`config.mk`:
```
export PLATFORM = asap7
export DESIGN_NAME = iob_i2s_tx_ser_flat
export DESIGN_NICKNAME = d
export VERILOG_FILES = /design/src/rtl/iob_i2s_tx_ser_if.sv /design/src/rtl/iob_i2s_tx_ser.sv /design/src/flat_wrapper.sv
export SDC_FILE = /design/constraint.sdc
export NUM_CORES = 1
export LEC_CHECK = 0
export BUFFER_PORTS_ARGS = -buffer_cell BUFx2_ASAP7_75t_R
export CAP_MARGIN = 5
export CORE_UTILIZATION = 30
export CORNER = TC
export DETAILED_ROUTE_END_ITERATION = 8
export MAX_ROUTING_LAYER = M5
export PLACE_DENSITY_LB_ADDON = 0.1
export SLEW_MARGIN = 40
export SYNTH_ARGS = -nofsm -noshare
export SYNTH_HDL_FRONTEND = slang
export SYNTH_SLANG_ARGS = --single-unit
```
`constraint.sdc`:
```
# times in ps, capacitances in fF
create_clock -name clk -period 410 [get_ports clk]
set_clock_uncertainty 20 [all_clocks]
set_input_delay 41 -clock clk [delete_from_list [all_inputs] [get_ports clk]]
set_output_delay 41 -clock clk [all_outputs]
set_load 5 [all_outputs]
```
`src/rtl/iob_i2s_tx_ser_if.sv`:
```
// Stereo sample handshake plus the I2S serial lines of the transmitter.
// master = sample producer / line observer, slave = the serializer.
interface iob_i2s_tx_ser_if #(
    parameter int DATA_W = 16
) ();
    logic                  sample_valid;
    logic [2*DATA_W-1:0]   sample_data;
    logic                  sample_ready;
    logic                  bclk;
    logic                  lrclk;
    logic                  sdata;
    logic                  underflow;

    modport master (
        output sample_valid,
        output sample_data,
        input  sample_ready,
        input  bclk,
        input  lrclk,
        input  sdata,
        input  underflow
    );

    modport slave (
        input  sample_valid,
        input  sample_data,
        output sample_ready,
        output bclk,
        output lrclk,
        output sdata,
        output underflow
    );
endinterface

```
`src/rtl/iob_i2s_tx_ser.sv`:
```
// I2S master transmitter: one-entry holding register feeding a 2*DATA_W-bit frame serializer.
// All outputs registered; sample_ready drops while the holding register is full until the next frame load.
module iob_i2s_tx_ser #(
    parameter int DATA_W = 16,
    parameter int DIV_W  = 8
) (
    input  logic             clk,
    input  logic             rst,
    input  logic             en,
    input  logic [DIV_W-1:0] bclk_div,
    iob_i2s_tx_ser_if.slave  bus
);
    localparam int FRAME_W = 2 * DATA_W;
    localparam int CNT_W   = $clog2(FRAME_W);

    localparam logic [CNT_W-1:0] CNT_LAST  = CNT_W'(FRAME_W - 1);
    localparam logic [CNT_W-1:0] CNT_RIGHT = CNT_W'(DATA_W);
    localparam logic [CNT_W-1:0] CNT_LOAD  = CNT_W'(1);

    logic [DIV_W-1:0]   div_q,       div_d;
    logic               bclk_q,      bclk_d;
    logic               lrclk_q,     lrclk_d;
    logic               sdata_q,     sdata_d;
    logic               underflow_q, underflow_d;
    logic [CNT_W-1:0]   bit_cnt_q,   bit_cnt_d;
    logic [FRAME_W-1:0] shift_q,     shift_d;
    logic [FRAME_W-1:0] hold_q,      hold_d;
    logic               hold_full_q, hold_full_d;

    logic [DIV_W-1:0]   div_last;
    logic               div_wrap;
    logic               fall_evt;
    logic               load_evt;
    logic               xfer;
    logic [CNT_W-1:0]   cnt_inc;

    // A divider value of 0 behaves as 1, so the last count is clamped at 0.
    assign div_last = (bclk_div == '0) ? '0 : bclk_div - DIV_W'(1);

    // Using >= lets a shrunken divisor restart at once instead of wrapping the counter.
    assign div_wrap = (div_q >= div_last);
    assign fall_evt = en && div_wrap && bclk_q;
    assign cnt_inc  = (bit_cnt_q == CNT_LAST) ? '0 : bit_cnt_q + CNT_W'(1);
    assign load_evt = fall_evt && (cnt_inc == CNT_LOAD);
    assign xfer     = bus.sample_valid && !hold_full_q;

    always_comb begin
        div_d       = div_q;
        bclk_d      = bclk_q;
        lrclk_d     = lrclk_q;
        sdata_d     = sdata_q;
        underflow_d = 1'b0;
        bit_cnt_d   = bit_cnt_q;
        shift_d     = shift_q;
        hold_d      = hold_q;
        hold_full_d = hold_full_q;

        if (!en) begin
            div_d     = '0;
            bclk_d    = 1'b0;
            lrclk_d   = 1'b1;
            sdata_d   = 1'b0;
            bit_cnt_d = CNT_LAST;
            shift_d   = '0;
        end else begin
            if (div_wrap) begin
                div_d  = '0;
                bclk_d = !bclk_q;
            end else begin
                div_d  = div_q + DIV_W'(1);
            end

            if (fall_evt) begin
                bit_cnt_d = cnt_inc;
                if (cnt_inc == '0) begin
                    lrclk_d = 1'b0;
                end else if (cnt_inc == CNT_RIGHT) begin
                    lrclk_d = 1'b1;
                end

                // The load decision uses the registered fill state, so a same-cycle transfer waits a frame.
                if (load_evt) begin
                    if (hold_full_q) begin
                        sdata_d     = hold_q[FRAME_W-1];
                        shift_d     = {hold_q[FRAME_W-2:0], 1'b0};
                        hold_full_d = 1'b0;
                    end else begin
                        sdata_d     = 1'b0;
                        shift_d     = '0;
                        underflow_d = 1'b1;
                    end
                end else begin
                    sdata_d = shift_q[FRAME_W-1];
                    shift_d = {shift_q[FRAME_W-2:0], 1'b0};
                end
            end
        end

        // The holding register keeps accepting while the serializer is disabled.
        if (xfer) begin
            hold_d      = bus.sample_data;
            hold_full_d = 1'b1;
        end
    end

    always_ff @(posedge clk) begin
        if (rst) begin
            div_q       <= '0;
            bclk_q      <= 1'b0;
            lrclk_q     <= 1'b1;
            sdata_q     <= 1'b0;
            underflow_q <= 1'b0;
            bit_cnt_q   <= CNT_LAST;
            shift_q     <= '0;
            hold_q      <= '0;
            hold_full_q <= 1'b0;
        end else begin
            div_q       <= div_d;
            bclk_q      <= bclk_d;
            lrclk_q     <= lrclk_d;
            sdata_q     <= sdata_d;
            underflow_q <= underflow_d;
            bit_cnt_q   <= bit_cnt_d;
            shift_q     <= shift_d;
            hold_q      <= hold_d;
            hold_full_q <= hold_full_d;
        end
    end

    assign bus.sample_ready = !hold_full_q;
    assign bus.bclk         = bclk_q;
    assign bus.lrclk        = lrclk_q;
    assign bus.sdata        = sdata_q;
    assign bus.underflow    = underflow_q;
endmodule
```
`src/flat_wrapper.sv`:
```
// flat-port wrapper written by rule: the top's interface ports become plain ports
module iob_i2s_tx_ser_flat 
#(
    parameter int DATA_W = 16,
    parameter int DIV_W  = 8
)
  (clk, rst, en, bclk_div, bus_sample_valid, bus_sample_data, bus_sample_ready, bus_bclk, bus_lrclk, bus_sdata, bus_underflow);
  iob_i2s_tx_ser_if #(.DATA_W(DATA_W)) bus_i ();
  input  logic clk;
  input  logic rst;
  input  logic en;
  input  logic [DIV_W-1:0] bclk_div;
  input wire logic [$bits(bus_i.sample_valid)-1:0] bus_sample_valid;
  input wire logic [$bits(bus_i.sample_data)-1:0] bus_sample_data;
  output wire logic [$bits(bus_i.sample_ready)-1:0] bus_sample_ready;
  output wire logic [$bits(bus_i.bclk)-1:0] bus_bclk;
  output wire logic [$bits(bus_i.lrclk)-1:0] bus_lrclk;
  output wire logic [$bits(bus_i.sdata)-1:0] bus_sdata;
  output wire logic [$bits(bus_i.underflow)-1:0] bus_underflow;
  assign bus_i.sample_valid = bus_sample_valid;
  assign bus_i.sample_data = bus_sample_data;
  assign bus_sample_ready = bus_i.sample_ready;
  assign bus_bclk = bus_i.bclk;
  assign bus_lrclk = bus_i.lrclk;
  assign bus_sdata = bus_i.sdata;
  assign bus_underflow = bus_i.underflow;
  iob_i2s_tx_ser #(.DATA_W(DATA_W), .DIV_W(DIV_W)) u_core (.clk(clk), .rst(rst), .en(en), .bclk_div(bclk_div), .bus(bus_i));
endmodule
```
* Word level (Yosys, flattened, before mapping)
Cells that the tools add are included.
** Word-level totals
- Input bits :: 44
- Word-level logic and storage cells :: 49
- Register bits :: 82
- Output and inout port bits :: 5
** Operators by class
- Bitwise operators :: 3
- Reduce and logical (&&, ||, !) cells :: 17
- Mux-type cells :: 13
- Order comparisons :: 1
- Add/subtract/negate cells :: 3
- Equal/unequal tests :: 3
** Operator list (number)
- two-way mux 32 bit :: 2
- == test 5 bit, second input constant :: 2
- two-way mux 1 bit :: 9
- adder 8 x 1 -> 8 bit, second input constant :: 1
- >= comparator 8 bit :: 1
- logical NOT 8 bit :: 1
- two-way mux 8 bit :: 1
- nonzero test 2 bit :: 4
- subtractor 8 x 1 -> 8 bit, second input constant :: 1
- adder 5 x 1 -> 5 bit, second input constant :: 1
- == test 5 x 1 -> 1 bit, second input constant :: 1
- logical NOT 5 bit :: 1
- two-way mux 5 bit :: 1
- logical AND 1 bit :: 4
- OR reduction 4 bit :: 1
- NOT 1 bit :: 3
- AND reduction 3 bit :: 1
- OR reduction 3 bit :: 1
- logical NOT 1 bit :: 2
- AND reduction 2 bit :: 1
- OR reduction 2 bit :: 1

* Depth between registers and ports, before layout
Gate-level depths: netlist of the first run.
- Depth after elaboration :: 10
- Depth in mapped cells :: 10
- Mapped depth without buffers :: 8

* Worst setup path before layout of the first run
No wires, ideal clock.
- Kind :: input to register
- Start :: input port bclk_div[4]
- End :: register u_core.shift_q[1]
- Buffers on the path :: 2
- Data required time :: 368.4 ps
- Setup time :: 21.6 ps
- Stages :: 10
- Data arrival time :: 336.1 ps
- Slack :: 32.3 ps
- Path through :: OR5x1 -> BUFx3 -> OR3x1 -> AND3x1 -> OR5x1 -> AO21x2 -> AND2x4 -> BUFx12f -> OR4x1 -> AOI21x1
** On the way
- Cells in the longest elaborated chain, start to end :: 7
- Elaborated cells between the ends (all ways) :: 8
- Those cells by class :: add/sub: 1; order compare: 1; mux: 2; reduce/logical: 4
** RTL lines
- start, declared :: RTL line flat_wrapper.sv:12 : input logic [DIV_W-1:0] bclk_div;
- subtractor 8 x 1 -> 8 bit or logical NOT 8 bit (tied branches) :: RTL line iob_i2s_tx_ser.sv:38 : assign div_last = (bclk_div == '0) ? '0 : bclk_div - DIV_W'(1);
- two-way mux 8 bit (*) :: RTL line iob_i2s_tx_ser.sv:38
- >= comparator 8 bit (*) :: RTL line iob_i2s_tx_ser.sv:41 : assign div_wrap = (div_q >= div_last);
- logical AND 1 bit (*) (2 in series) :: RTL line iob_i2s_tx_ser.sv:42 : assign fall_evt = en && div_wrap && bclk_q;
- logical AND 1 bit :: RTL line iob_i2s_tx_ser.sv:44 : assign load_evt = fall_evt && (cnt_inc == CNT_LOAD);
- two-way mux 32 bit :: RTL line iob_i2s_tx_ser.sv:82 : if (load_evt) begin
- end signal, assigned :: RTL line iob_i2s_tx_ser.sv:124 : shift_q <= shift_d;
- end, declared :: RTL line iob_i2s_tx_ser.sv:26 : logic [FRAME_W-1:0] shift_q, shift_d;
Every way passes the cells marked *; elsewhere a longest branch is shown, timed or not.
A chain may end at the register's enable or synchronous reset.

* Worst setup path in the final report of the first run
- Start :: register u_core.div_q[5]
- End :: register u_core.shift_q[17]
** On the way
- Cells in the longest elaborated chain, start to end :: 5
** RTL lines
- start, declared :: RTL line iob_i2s_tx_ser.sv:20 : logic [DIV_W-1:0] div_q, div_d;
- start signal, assigned :: RTL line iob_i2s_tx_ser.sv:118 : div_q <= div_d;
- >= comparator 8 bit (*) :: RTL line iob_i2s_tx_ser.sv:41
- logical AND 1 bit (*) (2 in series) :: RTL line iob_i2s_tx_ser.sv:42
- logical AND 1 bit :: RTL line iob_i2s_tx_ser.sv:44
- two-way mux 32 bit :: RTL line iob_i2s_tx_ser.sv:82
Marks and branches as above.

==> results of run 1 <==
==> power groups by stage <==
stage / clock network (µW) / registers (µW) / logic, µW
2_1_floorplan: 0 / 257 / 31.4
3_3_place_gp: 0 / 257 / 42.5
3_5_place_dp: 0 / 257 / 42.5
4_1_cts: 143 / 248 / 48.2
5_1_grt: 151 / 248 / 55.1
6_report: 139 / 247 / 51.9
==> cells in the final DEF (no fill, tap or decap), types with 5 or more instances in the layout <==
master / instances
AOI211x1: 31
BUFx3: 8
OR2x2: 7
AO21x1: 7
NAND2x1: 45
AND2x2: 9
BUFx2: 111
OA211x2: 64
OR3x1: 42
INVx1: 9
OA21x2: 7
BUFx4: 9
DFFHQNx1: 81
OR4x1: 5
AND3x1: 10
==> state kept, by name, indices dropped and copies added (netlist names) <==
register / count
u_core.hold_full_q: 1
u_core.bus.lrclk: 1
u_core.bus.underflow: 1
u_core.bit_cnt_q: 5
u_core.hold_q: 32
u_core.bus.bclk: 1
u_core.bus.sdata: 1
u_core.shift_q: 31
u_core.div_q: 8
==> layout make-up <==
type                            instances  area (µm²)
Clock inverter                          2       0.146
Timing Repair Buffer                  120        9.08
Multi-Input combinational cell        254        28.1
Tap cell                               98        2.86
Sequential cell                        81        23.6
Inverter                                9       0.394
Fill cell                             863         112
Clock buffer                           13        1.39
==> what timing repair did <==
| item | CTS | global route |
|---|---|---|
| hold buffers | 34 | 27 |
| endpoints found under the hold margin | 35 | 27 |
| setup buffers | 0 | 0 |
==> metrics by stage <==
stage | cell area [µm²] | hold slack, ps
after CTS | 63.6 | 0.113
after global routing | 65.6 | 0.172
after floorplan | 54.6 | 35.4
after global placement | 59.6 | 37.1
final | 65.6 | 4.95
after detailed placement | 59.6 | 36.9
==> routing by layer <==
layer / global-route usage, % / vias up
M5: 2.50 / 0
M2: 12.8 / 2047
M6: - / 0
M3: 10.1 / 96
M4: 1.35 / 37
M7: - / -
M1: - / 1585
==> path summary, 6_finish.rpt <==
path | endpoint | slack [ps] | cells after the start
hold reg to reg | u_core.shift_q[11] | 37 | 1
setup reg to reg | u_core.shift_q[17] | 75 | 7
hold / removal | u_core.hold_q[0] | 5 | 3
setup / recovery | u_core.shift_q[17] | 75 | 7
==> cell families (layout without fill, tap and decap cells) <==
logic type      count (synthesis)  in the layout  share of synthesized area [%]
simple gates                  130            130                           21.7
compound gates                118            118                           28.2
flops                          81             81                           43.3
buf+inv                        39            144                           5.18
xor+xnor                        5              5                           1.47
fa+ha+maj                       1              1                          0.240
==> worst min-delay path: stages <==
cell and delay (ps):
BUFx2 15, BUFx2 17, OA211x2 30
==> flow_summary.toml, run 1 <==
[run_status]
status = "finished, final reports clean"

[floorplanning]
pin_count = 49
core_area_um2 = 178
initial_core_util_pct = 30.7
rows = 49
dieArea_um2 = 240
die_w_um = 15.5
die_h_um = 15.5

[pwr]
p_per_area_mw_per_mm2 = 6680
switchingPower_uw = 107
leakagePower_uw = 0.0553
clkPwrFrac_pct = 31.7
irDropWorstVdd_uv = 1410
p_seq_share_pct = 56.4
p_int_uw = 331
p_total_uw = 439
p_sw_share_pct = 24.4
p_comb_share_pct = 11.8

[drt]
wl_m3_um = 485
vias_per_cell = 6.53
via_count = 3765
wl_per_cell_um = 1.81
wl_m2_um = 474
maxUsedRoutingLayer = "M5"
drt_iter0_drc = 57
first_pass_iters = 4
finalWirelength_mm = 1.05
m4_length_um = 40
drc = 0
ant_nets = 0

[sta]
fmax_mhz = 2980
period_minus_slack_ps = 335
fin_crit_sh_pct = 81.8
setup_viol = 0
slew-limit-headroom_pct = 49.9
worst_pin_slew_ps = 160
rsz0062_at_grt = "false"
fin_ws_ps = 74.5
hold_viol = 0
slew_viol_final = 0
fin_tns_setup_ps = 0

[setup_path]
crit_start = "u_core.div_q[5]"
path_max_fanout = 15
critPathRequiredTime_ps = 440
worst_setup_path_start_kind = "flop"
slowest_stage = "DFFHQNx1"
critPathBufInv = 1
cpPeakStageDelay_ps = 70
end_kind = "flop"
cp.arrival_ps = 365
path_class = "reg -> reg"
path_cells = "AND3x1 -> AO221x1 -> OR5x1 -> AO21x2 -> AND2x4 -> BUFx3 -> AOI211x1"
path_delay_family = "simple AND/OR/NAND/NOR gates"
regToRegStartpoint = "u_core.div_q[5]"

[logic_synthesis]
syn_area_um2 = 54.6
syn_nets = 418
yosys.cell_types.count = 29
postSynthCellCount = 374
synth_top_area_cell = "DFFHQNx1"
yosysMostFrequentCell = "DFFHQNx1"
synth_area_per_cell_um2 = 0.146
synth_top_flop_cell = "DFFHQNx1"
synth_area_leaders = "DFFHQNx1 (43%), OA211x2 (14%), AOI211x1 (9.9%)"
ys_ff_latch = 81
synthTopCellsByCount = "DFFHQNx1 (81), OA211x2 (64), NAND2x1 (45)"
async_flop_share_pct = 0
synth.top_cell.area_share_pct = 43.3
synth_warnings = 1
seq_area_frac_synth_pct = 43.3

[place]
portBuffers = 48
dp.cells = 501
dp_hpwl_um = 675
post-place-ws_ps = 14.5
place.gp.congestion = 0.542

[cts]
cts_sinks = 81
htreeDepth = 3
cts_tree = "done"
path_clk_slew_ps = 25
post_cts_resized = 0
cts_root_buf = "BUFx4"
clk_latency_ps = 65
clock_path_buffers = 2
cts_buffers = 9

[grt]
track_usage_pct = 7.09
grt.overflow.total = 0
grt_max_degree = 65
grt_pass1_wl_mm = 1.71
grt_pass1_vias = 3715

[final_layout]
areaGrowthSynthToFinish_pct = 20.2
drive_gt1_share_pct = 48.2
nets = 519
instances_no_fill = 577
n_antenna_cell = 0
finish.utilization_pct = 36.9

[worst_hold_path]
hp-start = "bus_sample_data[0]"
min_path_type = "in -> reg"

[flow_run]
maxCapViolations = 0
Note: power is estimated with default switching activity, not from simulation.
==> run 2, diff against run 1 <==
--- a/config.mk
+++ b/config.mk
@@ -5,6 +5,7 @@
 export SDC_FILE = /design/constraint.sdc
 export NUM_CORES = 1
 export LEC_CHECK = 0
+export ABC_AREA = 1
 export BUFFER_PORTS_ARGS = -buffer_cell BUFx2_ASAP7_75t_R
 export CAP_MARGIN = 5
 export CORE_UTILIZATION = 30
==> constraint.sdc (replaced) <==
# times in ps, capacitances in fF
create_clock -name clk -period 330 [get_ports clk]
set_clock_uncertainty 20 [all_clocks]
set_input_delay 33 -clock clk [delete_from_list [all_inputs] [get_ports clk]]
set_output_delay 33 -clock clk [all_outputs]
set_load 5 [all_outputs]
==> flow_summary.toml, run 2 <==
[cts]
clock_path_buffers = 2
path_clk_slew_ps = 25
htreeDepth = 3
cts_sinks = 81
clk_latency_ps = 64
cts_root_buf = "BUFx4"
cts_buffers = 9
cts_tree = "done"

[logic_synthesis]
ys_ff_latch = 81
yosys.cell_types.count = 27
yosysMostFrequentCell = "DFFHQNx1"
syn_nets = 533
synthTopCellsByCount = "DFFHQNx1 (81), AO21x1 (61), NOR2x1 (55)"
synth_top_area_cell = "DFFHQNx1"
synth_area_per_cell_um2 = 0.127
synth_top_flop_cell = "DFFHQNx1"
seq_area_frac_synth_pct = 38.1
synth_warnings = 1
synth.top_cell.area_share_pct = 38.1
synth_area_leaders = "DFFHQNx1 (38%), AO21x1 (8.6%), NOR2x1 (7.8%)"
syn_area_um2 = 62.0
async_flop_share_pct = 0
postSynthCellCount = 489

[sta]
fmax_mhz = 3160
slew_viol_final = 0
worst_pin_slew_ps = 108
setup_viol = 0
fin_tns_setup_ps = 0
slew-limit-headroom_pct = 66.4
hold_viol = 0
fin_ws_ps = 13.5
period_minus_slack_ps = 317
fin_crit_sh_pct = 95.9
rsz0062_at_grt = "true"

[final_layout]
final_cell_mix = "BUFx2 (115), DFFHQNx1 (81), AO21x1 (61), NOR2x1 (55), NAND2x1 (53)"
nets = 656
largest-register = "u_core.hold_q"
n_antenna_cell = 0
final_common_cell = "BUFx2"
drive_gt1_share_pct = 41.8
areaGrowthSynthToFinish_pct = 22.6
largest_reg_flops = 32
finish.utilization_pct = 37.8
largestRegisters = "u_core.hold_q x32, u_core.shift_q x31, u_core.div_q x8"

[grt]
grt_pass1_wl_mm = 2.02
track_usage_pct = 7.45
grt_pass1_vias = 4460
grt_max_degree = 66
grt.overflow.total = 0
use_m4_pct = 1.49
use_m2_pct = 13.6
grt.busiest_layer = "M2"
use_m3_pct = 10.9

[place]
post-place-ws_ps = -14.9
dp_hpwl_um = 799
portBuffers = 48
place.gp.congestion = 0.569

[drt]
drc = 0
vias_per_cell = 6.14
ant_nets = 0
finalWirelength_mm = 1.19
via_count = 4424
wl_per_cell_um = 1.65
first_pass_iters = 4
drt_iter0_drc = 56

[flow_run]
maxCapViolations = 0

[setup_path]
reg2reg_slack_ps = 13
path_cells = "NAND2x1 -> NOR2x1 -> OAI21x1 -> NOR3x1 -> OAI21x1 -> NAND2x1 -> AOI21x1 -> NAND2x2 -> BUFx6f -> OAI21x1 -> AOI21x1 -> BUFx2"
cp.arrival_ps = 357
timing.rr.end = "u_core.hold_full_q"
r2r_cells = 12
crit_top_cell = "OAI21x1"
path_class = "reg -> reg"
path_max_fanout = 15
regToRegStartpoint = "u_core.div_q[1]"
worst_setup_path_start_kind = "flop"
slowest_stage = "DFFHQNx1"
end_kind = "flop"
cpPeakStageDelay_ps = 64
critPathRequiredTime_ps = 371

[pwr]
leakagePower_uw = 0.0709
p_total_uw = 610
irDropWorstVdd_uv = 2200
p_per_area_mw_per_mm2 = 8030

[floorplanning]
initial_core_util_pct = 30.9
pin_count = 49
core_area_um2 = 201
die_h_um = 16.4
die_w_um = 16.4
dieArea_um2 = 268
rows = 52

[worst_hold_path]
hp-start = "en"
whs_endpoint = "u_core.bit_cnt_q[2]"
min_path_type = "in -> reg"
hold_depth = 5

[run_status]
status = "finished, final reports clean"
==> run 2: worst max-delay path by stage <==
| stage | from | cells after the start | slack, ps | to |
|---|---|---|---|---|
| floorplan | bclk_div[0] | 12 | 2 | u_core.bit_cnt_q[1] |
| global placement | bclk_div[3] | 13 | -13 | u_core.shift_q[24] |
| detailed placement | bclk_div[3] | 13 | -15 | u_core.shift_q[26] |
| CTS | u_core.div_q[0] | 11 | 4 | u_core.hold_full_q |
| global route | u_core.div_q[0] | 12 | -3 | u_core.hold_full_q |
| finish | u_core.div_q[1] | 12 | 13 | u_core.hold_full_q |
==> run 2: cell families (layout without fill, tap and decap cells) <==
logic type / after synthesis / after routing / share of synthesized area, %
xor+xnor: 2 / 2 / 0.517
buf+inv: 67 / 195 / 6.98
compound gates: 159 / 159 / 26.4
simple gates: 180 / 180 / 28.1
flops: 81 / 81 / 38.1
==> run 2: repair_timing <==
| item | 4_1_cts | 5_1_grt |
|---|---|---|
| endpoints found under the hold margin | 33 | 0 |
| setup buffers | 0 | 2 |
| hold buffers | 67 | 0 |
| resized for setup | 0 | 1 |
| endpoints found under the setup margin | 0 | 5 |
==> run 2: cell type report <==
class / count / area [µm²]
clock inverter: 2 / 0.146
clock buffer: 14 / 2.00
sequential: 81 / 23.6
fill: 1044 / 125
multi-input combinational: 341 / 34.1
tap: 104 / 3.03
timing repair buffer: 147 / 11.7
inverter: 32 / 1.41
==> run 2: worst max-delay path, delay by kind of cell, from the launching register on <==
family	cells	cell delay, ps
AO/OA/AOI/OAI	5	89
AND/OR/NAND/NOR	5	86
flip-flops	1	64
buffers and inverters	2	51
==> run 2: power by group <==
group | internal, µW | switching (µW) | total, µW | leakage [µW]
Combinational | 41.8 | 38.9 | 80.7 | 0.0502
Sequential | 301 | 7.51 | 309 | 0.0179
Clock | 118 | 103 | 221 | 0.00283
Total | 461 | 150 | 610 | 0.0709
==> run 2: metrics by stage <==
stage	instance area (µm²)	instances	hold slack [ps]
floorplan	62.0	489	7.71
global placement	68.5	634	37.9
detailed placement	68.5	634	37.7
CTS	75.5	717	2.32
global route	76.0	721	4.83
finish	76.0	721	5.50
==> run 2: per-layer routing <==
metal  wire [µm]  vias to the layer above
M4            51                       34
M7             0                        -
M1             -                     1897
M6             0                        0
M3           544                      116
M5            36                        0
M2           560                     2377
==> run 3, diff against run 2 <==
--- a/config.mk
+++ b/config.mk
@@ -8,7 +8,8 @@
 export ABC_AREA = 1
 export BUFFER_PORTS_ARGS = -buffer_cell BUFx2_ASAP7_75t_R
 export CAP_MARGIN = 5
-export CORE_UTILIZATION = 30
+export CORE_MARGIN = 2
+export CORE_UTILIZATION = 45
 export CORNER = TC
 export DETAILED_ROUTE_END_ITERATION = 8
 export MAX_ROUTING_LAYER = M5
==> flow_summary.toml, run 3 (synthesis results as in run 2) <==
[run_status]
status = "finished, final reports clean"

[floorplanning]
initial_core_util_pct = 46.9
core_area_um2 = 132
dieArea_um2 = 248
pin_count = 49
rows = 42
die_w_um = 15.7
die_h_um = 15.7

[setup_path]
critPathRequiredTime_ps = 371
path_class = "reg -> reg"
worst_setup_path_start_kind = "flop"
path_max_fanout = 15
end_kind = "flop"
r2r_cells = 10
cp.arrival_ps = 355

[grt]
grt_max_degree = 62
grt_pass1_wl_mm = 1.97
grt_pass1_vias = 4280
track_usage_pct = 7.87
grt.overflow.total = 0

[sta]
period_minus_slack_ps = 315
fmax_mhz = 3180
worst_pin_slew_ps = 128
setup_viol = 0
hold_viol = 0
slew-limit-headroom_pct = 60.1
fin_tns_setup_ps = 0
rsz0062_at_grt = "false"
slew_viol_final = 0
fin_crit_sh_pct = 95.4

[pwr]
clkPwrFrac_pct = 30.4
p_comb_share_pct = 14.6
irDropWorstVdd_uv = 2950
p_per_area_mw_per_mm2 = 7430
p_total_uw = 561
p_seq_share_pct = 55.0
leakagePower_uw = 0.0710
p_int_uw = 415
p_sw_share_pct = 26.0
switchingPower_uw = 146

[drt]
finalWirelength_mm = 1.18
ant_nets = 0
via_count = 4506
first_pass_iters = 3
wl_per_cell_um = 1.66
drt_iter0_drc = 52
drc = 0
vias_per_cell = 6.34

[final_layout]
drive_gt1_share_pct = 42.7
fill_cells = 721
largest-register = "u_core.hold_q"
final_cell_mix = "BUFx2 (118), DFFHQNx1 (80), AO21x1 (61), NOR2x1 (55), NAND2x1 (54)"
fin_area_um2 = 75.5
areaGrowthSynthToFinish_pct = 21.7
finish.utilization_pct = 57.1
final_common_cell = "BUFx2"
instances_no_fill = 711
largest_reg_flops = 32
largestRegisters = "u_core.hold_q x32, u_core.shift_q x31, u_core.div_q x8"
n_antenna_cell = 0
nets = 666

[cts]
cts_buffers = 9
cts_root_buf = "BUFx4"
cts_tree = "done"
clock_path_buffers = 2
path_clk_slew_ps = 25
htreeDepth = 3
clk_latency_ps = 66
cts_sinks = 81

[place]
place.gp.congestion = 0.590
dp_hpwl_um = 810
dp.cells = 624
placed_cell_area_um2 = 68.7
portBuffers = 48

[worst_hold_path]
hold_depth = 4
min_path_type = "in -> reg"

[flow_run]
maxCapViolations = 0
## run 3: worst paths after layout
| path | slack, ps | start | to |
|---|---|---|---|
| setup / recovery | 15 | u_core.div_q[2] | u_core.shift_q[26] |
| hold / removal | 3 | bus_sample_valid | u_core.hold_full_q |
| setup reg to reg | 15 | u_core.div_q[2] | u_core.shift_q[26] |
| hold reg to reg | 46 | u_core.bus.lrclk | u_core.bus.lrclk |
## run 3: critical path, stage by stage (launching register included)
cell	delay [ps]
DFFHQNx2	77
AOI21x1	25
BUFx3	23
NOR3x1	14
OAI21x1	16
NAND2x1	12
AOI21x1	24
BUFx3	26
BUFx6f	21
AND3x1	33
NOR2x2	13
## run 3: stage by stage
stage          hold slack [ps]  worst slack, ps
2_1_floorplan             7.71             1.85
3_3_place_gp              32.7            -10.8
3_5_place_dp              33.5            -16.5
4_1_cts                  0.713             11.5
5_1_grt                  0.748             2.87
6_report                  2.98             15.1
## run 3: final cells by class
cell class                 count  area [µm²]  area share, %
multi-input combinational    341        34.1           45.1
sequential                    81        23.6           31.3
timing repair buffer         157        12.4           16.4
tap                           84        2.45           3.25
inverter                      32        1.41           1.87
clock buffer                  14        1.37           1.82
clock inverter                 2       0.146          0.193
## run 3: what timing repair did
item,4_1_cts,5_1_grt
hold endpoints to repair,33,0
resized for setup,0,1
endpoints found under the setup margin,0,7
hold buffers,67,0
setup buffers,0,2
## run 3: per-layer routing
metal	global-route usage [%]	vias to the layer above	share of wire (%)	routed length [µm]
M2	14.3	2391	44	515
M1	-	1917	-	-
M6	-	0	0	0
M7	-	-	0	0
M4	2.64	33	8.2	97
M3	10.7	165	44	519
M5	1.99	0	4.2	50
## run 3: power groups by stage
stage	sequential, µW	combinational, µW	clock [µW]
after floorplan	320	50.2	0
after global placement	321	67.2	0
after detailed placement	321	67.8	0
after CTS	309	81.1	173
after global routing	309	86.8	182
final	308	82.0	171
